--- src/rtl/ds_bitstream_tx.sv ---
// First-order delta-sigma transmitter: signed 8-bit samples in, 1-bit stream out.
// One output bit per SAMPLE_RATE_DIV clocks; each sample is held for an OSR-bit frame.
module ds_bitstream_tx #(
  parameter int unsigned SAMPLE_RATE_DIV = 64,
  parameter int unsigned OSR             = 8,
  parameter int unsigned UNDERRUN_W      = 8
) (
  input  logic                  clk,
  input  logic                  rst_n,
  input  logic                  enable,
  input  logic [7:0]            sample_in,
  input  logic                  sample_valid,
  output logic                  sample_ready,
  input  logic                  clr_underrun,
  output logic                  bit_out,
  output logic                  bit_strobe,
  output logic                  frame_start,
  output logic [UNDERRUN_W-1:0] underrun_count
);

  localparam int unsigned DIV_W  = (SAMPLE_RATE_DIV > 1) ? $clog2(SAMPLE_RATE_DIV) : 1;
  localparam int unsigned SLOT_W = (OSR > 1) ? $clog2(OSR) : 1;
  localparam logic [DIV_W-1:0]      DIV_LAST  = DIV_W'(SAMPLE_RATE_DIV - 1);
  localparam logic [SLOT_W-1:0]     SLOT_LAST = SLOT_W'(OSR - 1);
  localparam logic [UNDERRUN_W-1:0] UC_MAX    = '1;

  logic [DIV_W-1:0]      div_cnt_q, div_cnt_d;
  logic [SLOT_W-1:0]     slot_q, slot_d;
  logic [8:0]            acc_q, acc_d;
  logic [7:0]            cur_q, cur_d;
  logic [7:0]            pend_q, pend_d;
  logic                  pend_full_q, pend_full_d;
  logic                  bit_q, bit_d;
  logic                  strobe_q, strobe_d;
  logic                  fs_q, fs_d;
  logic [UNDERRUN_W-1:0] uc_q, uc_d;

  logic       tick;
  logic       boundary;
  logic       accept;
  logic [7:0] u;
  logic [8:0] sum;

  assign tick     = enable && (div_cnt_q == DIV_LAST);
  assign boundary = tick && (slot_q == SLOT_LAST);
  assign accept   = sample_valid && !pend_full_q;
  // Flipping the sign bit maps signed -128..127 onto unsigned 0..255 (i.e. +128).
  assign u        = cur_q ^ 8'h80;
  // acc_q[8] is always 0, so this equals {1'b0, acc[7:0]} + u.
  assign sum      = acc_q + {1'b0, u};

  always_comb begin
    div_cnt_d   = div_cnt_q;
    slot_d      = slot_q;
    acc_d       = acc_q;
    cur_d       = cur_q;
    pend_d      = pend_q;
    pend_full_d = pend_full_q;
    bit_d       = bit_q;
    strobe_d    = 1'b0;
    fs_d        = 1'b0;
    uc_d        = uc_q;

    if (enable) begin
      div_cnt_d = (div_cnt_q == DIV_LAST) ? '0 : div_cnt_q + DIV_W'(1);
    end

    if (tick) begin
      bit_d    = sum[8];
      acc_d    = {1'b0, sum[7:0]};
      strobe_d = 1'b1;
      fs_d     = (slot_q == '0);
      slot_d   = (slot_q == SLOT_LAST) ? '0 : slot_q + SLOT_W'(1);
    end

    if (accept) begin
      pend_d      = sample_in;
      pend_full_d = 1'b1;
    end

    // Frame boundary: promote the pending sample, or fall back to midscale.
    if (boundary) begin
      if (pend_full_q) begin
        cur_d       = pend_q;
        pend_full_d = 1'b0;
      end else begin
        cur_d = '0;
        if (uc_q != UC_MAX) begin
          uc_d = uc_q + UNDERRUN_W'(1);
        end
      end
    end

    if (clr_underrun) begin
      uc_d = '0;
    end
  end

  always_ff @(posedge clk or negedge rst_n) begin
    if (!rst_n) begin
      div_cnt_q   <= '0;
      slot_q      <= '0;
      acc_q       <= '0;
      cur_q       <= '0;
      pend_q      <= '0;
      pend_full_q <= 1'b0;
      bit_q       <= 1'b0;
      strobe_q    <= 1'b0;
      fs_q        <= 1'b0;
      uc_q        <= '0;
    end else begin
      div_cnt_q   <= div_cnt_d;
      slot_q      <= slot_d;
      acc_q       <= acc_d;
      cur_q       <= cur_d;
      pend_q      <= pend_d;
      pend_full_q <= pend_full_d;
      bit_q       <= bit_d;
      strobe_q    <= strobe_d;
      fs_q        <= fs_d;
      uc_q        <= uc_d;
    end
  end

  assign sample_ready   = !pend_full_q;
  assign bit_out        = bit_q;
  assign bit_strobe     = strobe_q;
  assign frame_start    = fs_q;
  assign underrun_count = uc_q;

endmodule

--- config.mk ---
export PLATFORM = ihp-sg13g2
export DESIGN_NAME = ds_bitstream_tx
export DESIGN_NICKNAME = d
export VERILOG_FILES = /design/src/rtl/ds_bitstream_tx.sv
export SDC_FILE = /design/constraint.sdc
export NUM_CORES = 1
export LEC_CHECK = 0
export CAP_MARGIN = 0
export CELL_PAD_IN_SITES_DETAIL_PLACEMENT = 0
export CELL_PAD_IN_SITES_GLOBAL_PLACEMENT = 1
export CORE_UTILIZATION = 40
export CTS_CLUSTER_DIAMETER = 30
export CTS_CLUSTER_SIZE = 4
export DETAILED_ROUTE_END_ITERATION = 8
export DONT_BUFFER_PORTS = 1
export HOLD_SLACK_MARGIN = 0.06
export PLACE_DENSITY = 0.75
export SLEW_MARGIN = 20
export SYNTH_ARGS = -nofsm -noshare
export SYNTH_HDL_FRONTEND = slang
export SYNTH_SLANG_ARGS = --single-unit
--- constraint.sdc ---
create_clock -name clk -period 3.2 [get_ports clk]
set_clock_uncertainty 0.15 [all_clocks]
set_input_delay 0 -clock clk [delete_from_list [all_inputs] [get_ports clk]]
set_output_delay 0 -clock clk [all_outputs]
set_load 0.01 [all_outputs]
== Yosys cells after proc, flatten, opt, wreduce, memory -nomap -nowiden ==
Index checks and enable logic that the tools add are counted.

* Register bits after elaboration: 45
* Word-level logic and storage cells: 39

* Equality and inequality tests: 4
* Add/subtract/negate cells: 4
* Reductions and logical operators: 8
* Mux-type cells: 12
* Bitwise logic cells: 1

{| class="wikitable"
|+ Operators by type and width
! operator !! count
|-
| two-way mux 8 bit || 5
|-
| adder 8 x 8 -> 9 bit || 1
|-
| adder 8 x 1 -> 8 bit (second input constant) || 1
|-
| != test 8 bit (second input constant) || 1
|-
| adder 6 x 1 -> 6 bit (second input constant) || 1
|-
| equality test 6 bit (second input constant) || 1
|-
| two-way mux 6 bit || 1
|-
| two-way mux 1 bit || 5
|-
| nonzero test 2 bit || 2
|-
| adder 3 x 1 -> 3 bit (second input constant) || 1
|-
| equality test 3 bit (second input constant) || 1
|-
| logical AND 1 bit || 3
|-
| zero test 3 bit || 1
|-
| two-way mux 3 bit || 1
|-
| AND reduction 3 bit || 1
|-
| != test 2 bit (second input constant) || 1
|-
| zero test 1 bit || 1
|-
| inverter 1 bit || 1
|}

== Depth between registers and ports, before layout ==
Gate-level depths: netlist (run 1).

* Depth in word-level cells: 5
* Mapped depth: 7
* Gate-level depth less buffers: 7

== Worst setup path after synthesis (run 1) ==
No wires, ideal clock.

* Kind: reg-to-reg
* From: register div_cnt_q[0]
* To: register cur_q[7]
* Data required time: 2.924 ns
* Arrival: 1.029 ns
* Setup time: 0.126 ns
* Stages on the path, launching flop included: 8
* Period minus slack after synthesis: 1.305 ns
* Slack: 1.895 ns
* Buffers on the path: 2
* Path through: dfrbpq_1 nand4_1 or2_2 buf_8 nor2_2 buf_8 nand3_1 o21ai_1

* Longest elaborated chain between the ends: 3

{| class="wikitable"
|+ RTL lines
! item !! line !! source
|-
| from (decl) || 27 || <nowiki>logic [DIV_W-1:0] div_cnt_q, div_cnt_d;</nowiki>
|-
| from (signal assigned) || 112 || <nowiki>div_cnt_q <= div_cnt_d;</nowiki>
|-
| equality test 6 bit || 44 || <nowiki>assign tick = enable && (div_cnt_q == DIV_LAST);</nowiki>
|-
| logical AND 1 bit || 44 ||
|-
| logical AND 1 bit || 45 || <nowiki>assign boundary = tick && (slot_q == SLOT_LAST);</nowiki>
|-
| to (signal assigned) || 115 || <nowiki>cur_q <= cur_d;</nowiki>
|-
| to (decl) || 30 || <nowiki>logic [7:0] cur_q, cur_d;</nowiki>
|}

Every way passes these cells.
A chain may end at the register's enable or synchronous reset.

== Worst setup path in the final report (run 1) ==
* From: register div_cnt_q[0]
* To: register cur_q[6]

The elaborated chain is that of the path after synthesis.

==> results of run 1 <==
-- cell usage in the layout (no fill, tap or decap) --
cell and count:
a21o_1 5, nor2_1 18, a21oi_1 13, and2_1 3, or4_1 2, and3_1 2, dfrbpq_1 45, nor4_2 1
a22oi_1 1, inv_1 21, nor4_1 2, or2_2 1, buf_1 12, mux2_1 8, nand4_1 3, nor2b_1 3
buf_4 9, nor3_1 8, and4_1 1, nand2b_1 3, nand3_1 21, nand2_1 16, dlygate4sd3_1 12, nor2_2 1
or3_1 1, xor2_1 3, o21ai_1 15, a221oi_1 2, xnor2_1 21
-- sequential cells by signal, summed over array words and instances (netlist names), 3 cells and up --
name,flops
acc_q,8
slot_q,3
cur_q,8
pend_q,8
underrun_count,8
div_cnt_q,6
-- cell families (layout without fill, tap and decap cells) --
kind of cell    Yosys count  after routing
flops                    45             45
xor+xnor                 24             24
mux                       8              8
buf+inv                  23             54
compound gates           36             36
simple gates             86             86
-- per-layer routing --
metal / part of all wire / vias to the layer above / wire length [µm]
Metal5: 0 / - / 0
Metal4: 0.011 / 0 / 62
Metal3: 0.51 / 8 / 2980
Metal2: 0.48 / 676 / 2850
Metal1: - / 857 / -
-- through the flow --
step | setup WS [ns] | total power, mW | std cells | util
3_3_place_gp | 1.69 | 1.04 | 222 | 0.404
4_1_cts | 1.62 | 1.29 | 246 | 0.439
6_report | 1.62 | 1.28 | 253 | 0.444
3_5_place_dp | 1.65 | 1.05 | 222 | 0.404
2_1_floorplan | 1.90 | 1.02 | 222 | -
5_1_grt | 1.48 | 1.35 | 253 | 0.444
-- final cells by class --
class	count	area [µm²]	area share
clock buffer	9	131	0.0300
clock inverter	3	16.3	0.00375
inverter	18	98.0	0.0225
multi-input combinational	154	1620	0.372
sequential	45	2200	0.506
timing repair buffer	24	283	0.0650
-- worst paths after layout --
check / startpoint / to / slack (ns)
worst max-delay path: div_cnt_q[0]$_DFFE_PN0P_ / cur_q[6]$_DFFE_PN0P_ / 1.62
worst min register to register: div_cnt_q[5]$_DFFE_PN0P_ / div_cnt_q[5]$_DFFE_PN0P_ / 0.13
worst min-delay path: sample_in[7] / pend_q[7]$_DFFE_PN0P_ / 0.11
worst max register to register: div_cnt_q[0]$_DFFE_PN0P_ / cur_q[6]$_DFFE_PN0P_ / 1.62
max in group asynchronous: rst_n / underrun_count[2]$_DFFE_PN0P_ / 2.29
min in group asynchronous: rst_n / slot_q[1]$_DFFE_PN0P_ / 0.28
-- repair_timing --
| item | 4_1_cts | 5_1_grt |
|---|---|---|
| hold buffers | 12 | 0 |
| gates resized for setup | 0 | 0 |
| endpoints found under the hold margin | 72 | 0 |
-- power by group through the flow --
| stage | registers, mW | logic (mW) | clock network (mW) |
|---|---|---|---|
| after floorplan | 0.891 | 0.124 | 0 |
| after global placement | 0.900 | 0.144 | 0 |
| after detailed placement | 0.902 | 0.146 | 0 |
| after CTS | 0.893 | 0.163 | 0.236 |
| after global routing | 0.900 | 0.187 | 0.259 |
| final | 0.892 | 0.164 | 0.227 |
==> results.ini, run 1 <==
[power]
p_int_mw=1.04
max-vdd-ir-drop_uv=1840
switching_power_uw=248
p_leak_nw=360
pwr-share-comb=0.128
p_clk_frac=0.177
p_per_area_nw_per_um2=295
pwr-share-seq=0.695
p_sw_frac=0.193

[timing]
hold_viol=0
max_slew.worst_pin.slew_ns=0.471
rsz0062_at_grt=no
slew_headroom=0.812
finalSetupViolCount=0
min_period_ns=1.58
final_max_slew_viol_count=0
fmax_ghz=0.632
setup_tns_ns=0
drv_fanout=0
min_period_over_period=0.495
whs_ns=0.110

[clocking]
clk_latency_ns=0.23
clockBufferDepth=2
post-cts-setup-buffer-count=0
cts_tree=built
clk_pin_slew_ns=0.04
root_buffer=buf_4
htreeDepth=3
cts_num_sinks=45
cts-buffers-inserted=9

[detailed_routing]
via_per_inst=6.09
drt-total-wl_um=5890
route.detailed.drc=0
routedWlPerCell_um=23.3
ant_nets=0
vias=1541
first_pass_iters=4
drt_iter0_markers=74

[cells_and_area]
drive_gt1_frac=0.0474
final_nets=265
final_cell_area_um2=4350
antenna_cells=0
fillers=597
syn_to_final_growth_pct=8.55

[grt]
grt_util_metal3=0.0863
overflow=0
first_global_vias=1604
top_usage_layer=Metal2
use_metal4=0
grt_pass1_wl_um=9530
grt_usage=0.0480
antenna_found_initial=0
grt_max_degree=46
groute.layer.metal2.usage=0.108

[die]
initial_core_util=0.409
placementRows=26
die-area_um2=18300
ioPinCount=25
core_um2=9810
die_y_um=135
num_tap_cells=0
die_w_um=135

[critical_path]
rr_worst_depth=7
timing.critical_path.buf_inv=2
worst_ep_arrival_time_ns=1.53
end_kind=flop
worstSetupPathType=flop to flop
cp_cell_sequence=nand4_1 > or2_2 > nor2_2 > buf_1 > buf_1 > nand3_1 > o21ai_1
crit_slowest_cell=dfrbpq_1
crit_fanout=8
cp_slowest_stage_delay_ns=0.22
cpMostUsedCell=buf_1
critPathLaunchType=flop
worstPathRequired_ns=3.15
cp.depth=7
crit_family=simple AND/OR/NAND/NOR gates

[placed_design]
post-dp-hpwl_um=4100
portBuffers=0
gp_congestion=0.496
placed_cell_area_um2=3960

[yosys]
synthXorXnorAreaFrac=0.0868
synthCells=222
synthSimpleGateAreaFrac=0.192
yosys_warnings=1
synth.cell_area_um2=4010
synth_seq_cells=45
ys_types=29
synth_area_leaders=dfrbpq_1 (55%), xnor2_1 (7.6%), nand3_1 (4.7%)
synth_comb_area_leader=simple AND/OR/NAND/NOR gates
synth_compound_area_frac=0.0891
yosys-top-cells-count=dfrbpq_1 (45), nand3_1 (21), xnor2_1 (21)
muxShareOfSynthArea=0.0362
synth_top_area_frac=0.550
synth_top_cell_by_area=dfrbpq_1
synthFlopType=dfrbpq_1
syn_area_per_cell_um2=18.1
postSynthNetCount=235
yosysMostFrequentCell=dfrbpq_1
synth_seq_area_share=0.550

[worst_hold_path]
hold_path.class=input port to flop
hold_path_depth=2

[flow_run]
drv_cap=0

[run_status]
status=finished, final reports clean

(Power assumes the default switching activity.)
==> inputs of run 2 (changes only) <==
- PLACE_DENSITY: 0.75 -> 0.77
- clock period: 3.2 -> 1.4 ns (I/O delays scaled with it)
==> run 2 against run 1 <==
Against the previous run:
- the run now ends with fanout limit unresolved
- total power increased by 130%
- first-iteration DRC count increased by 58%
- combinational power increased to 2.6 times the previous value
- routed wire length increased by 3.3%
- critical endpoint is now div_cnt_q[3]$_DFFE_PN0P_
==> results.ini, run 2 (synthesis results as in run 1) <==
[run_status]
status=finished with violations
violations=fanout limit

[power]
p_leak_nw=352  ; -2.2%
p_total_mw=2.99  ; +130%
switching_power_uw=592  ; +140%
p_sw_frac=0.198  ; +0.00501
p_int_mw=2.40  ; +130%
pwr-share-seq=0.680  ; -0.015
pwr-share-comb=0.144  ; +0.016
p_clk_frac=0.177  ; about the same
max-vdd-ir-drop_uv=3940  ; +110%
p_per_area_nw_per_um2=654  ; +120%

[cells_and_area]
antenna_cells=0  ; unchanged
final_common_cell=dfrbpq_1
fillers=572  ; -4.2%
syn_to_final_growth_pct=14.1
layout_common_cells=dfrbpq_1 (43), nand3_1 (21), xnor2_1 (21), buf_1 (21), inv_1 (20)
drive_gt1_frac=0.100  ; +0.0529
final_util=0.466  ; +0.0226
final_nets=281  ; +6.0%

[critical_path]
end_kind=flop
worstSetupPathType=flop to flop
cpMostUsedCell=buf_1
worstPathRequired_ns=1.36  ; -1.79 ns
cp_cell_sequence=nand4_1 > buf_2 > buf_1 > buf_1 > buf_1 > buf_1 > buf_1 > buf_1 > buf_1 > xnor2_1
crit_fanout=3  ; -5
cp_slowest_stage_delay_ns=0.19  ; -0.03 ns
crit_slowest_cell=dfrbpq_1
critPathLaunchType=flop
worst_ep_arrival_time_ns=1.27  ; -0.26 ns

[clocking]
clk_latency_ns=0.23  ; about the same
cts-buffers-inserted=9  ; unchanged
clk_pin_slew_ns=0.05  ; about the same
cts_tree=built
htreeDepth=3  ; unchanged
root_buffer=buf_4
clockBufferDepth=2  ; unchanged
cts_num_sinks=45  ; unchanged

[detailed_routing]
ant_nets=0  ; unchanged
route.detailed.drc=0  ; unchanged
routedWlPerCell_um=22.6  ; -2.9%
drt_iter0_markers=117  ; +58%
wl_metal3_um=2780  ; -6.7%
vias=1601  ; +3.9%
drt-total-wl_um=6080  ; +3.3%
via_per_inst=5.95  ; -2.3%
first_pass_iters=4  ; unchanged
drt-metal2-wl_um=3250  ; +14%
routed-wl-metal4_um=51  ; -18%

[worst_hold_path]
hold_path.class=input port to flop

[die]
ioPinCount=25  ; unchanged
num_tap_cells=0  ; unchanged
placementRows=26  ; unchanged
die-area_um2=18300  ; unchanged
die_w_um=135  ; unchanged
initial_core_util=0.409  ; unchanged
core_um2=9810  ; unchanged
die_y_um=135  ; unchanged

[timing]
finalSetupViolCount=0  ; unchanged
final_max_slew_viol_count=0  ; unchanged
slew_headroom=0.906  ; +0.0937
hold_viol=0  ; unchanged
min_period_over_period=0.938  ; +0.443
fmax_ghz=0.762  ; +21%
setup_tns_ns=0  ; unchanged
max_slew.worst_pin.slew_ns=0.236  ; -0.235 ns
worst_slack_ns=0.0870  ; -1.53 ns
min_period_ns=1.31  ; -0.270 ns
rsz0062_at_grt=yes
drv_fanout=1  ; +1

[placed_design]
gp_congestion=0.504  ; +1.6%
portBuffers=0  ; unchanged
place_ws_ns=-0.0980  ; -1.75 ns
post-dp-hpwl_um=4210  ; +2.6%

[flow_run]
drv_cap=0  ; unchanged

[grt]
grt_pass1_wl_um=10300  ; +7.7%
antenna_found_initial=0  ; unchanged
first_global_vias=1668  ; +4.0%
grt_usage=0.0502  ; +0.00220
grt_max_degree=46  ; unchanged
overflow=0  ; unchanged

[run 2: changes by cell type in the layout (fill, tap and decap cells not counted), sizes merged]
cell / before / now
buf: 21 / 37
[run 2: power by group through the flow]
stage               Combinational (mW)  Sequential [mW]  Clock (mW)
floorplan                        0.283             2.04           0
global placement                 0.353             2.04           0
detailed placement               0.355             2.05           0
CTS                              0.405             2.03       0.545
global route                     0.478             2.05       0.603
finish                           0.429             2.03       0.528
[run 2: layer usage]
layer	GRT usage	vias up	part of all wire
Metal5	0	-	0
Metal4	0	0	0.0084
Metal3	0.0843	12	0.46
Metal2	0.120	703	0.53
Metal1	-	886	-
[run 2: stage by stage]
| step | instances | instance area, µm² | hold WS, ns |
|---|---|---|---|
| final | 269 | 4580 | 0.114 |
| after global routing | 269 | 4580 | 0.0947 |
| after CTS | 267 | 4460 | -0.267 |
| after detailed placement | 233 | 4040 | -0.0899 |
| after global placement | 233 | 4040 | -0.0901 |
| after floorplan | 222 | 4010 | -0.0941 |
[run 2: final timing paths]
check                                            to                      from  cells after the start  slack (ns)
max                        div_cnt_q[3]$_DFFE_PN0P_  div_cnt_q[0]$_DFFE_PN0P_                     10        0.09
min                           pend_q[4]$_DFFE_PN0P_              sample_in[4]                      2        0.11
max reg2reg                div_cnt_q[3]$_DFFE_PN0P_  div_cnt_q[0]$_DFFE_PN0P_                     10        0.09
min reg2reg                div_cnt_q[5]$_DFFE_PN0P_  div_cnt_q[5]$_DFFE_PN0P_                      1        0.13
max in group asynchronous      cur_q[5]$_DFFE_PN0P_                     rst_n                      2        0.77
min in group asynchronous      acc_q[6]$_DFFE_PN0P_                     rst_n                      2        0.27
[run 2: layout make-up]
| type | instances | area [µm²] | share of cell area |
|---|---|---|---|
| Sequential cell | 45 | 2210 | 0.483 |
| Multi-Input combinational cell | 154 | 1650 | 0.360 |
| Timing Repair Buffer | 40 | 474 | 0.103 |
| Clock buffer | 9 | 131 | 0.0285 |
| Inverter | 18 | 99.8 | 0.0218 |
| Clock inverter | 3 | 16.3 | 0.00357 |
[run 2: what timing repair did]
action / in CTS / in global routing
setup buffers: 11 / 2
endpoints found under the hold margin: 68 / 45
pin swaps: 1 / 4
endpoints found under the setup margin: 7 / 17
gates resized for setup: 1 / 13
hold buffers: 11 / 2
gates cloned: 0 / 0
[run 2: worst max-delay path, delay by kind of cell (launching register included)]
kind	cells	cell delay (ns)
buffers and inverters	8	0.57
flip-flops	1	0.19
AND/OR/NAND/NOR	1	0.19
XOR/XNOR	1	0.08
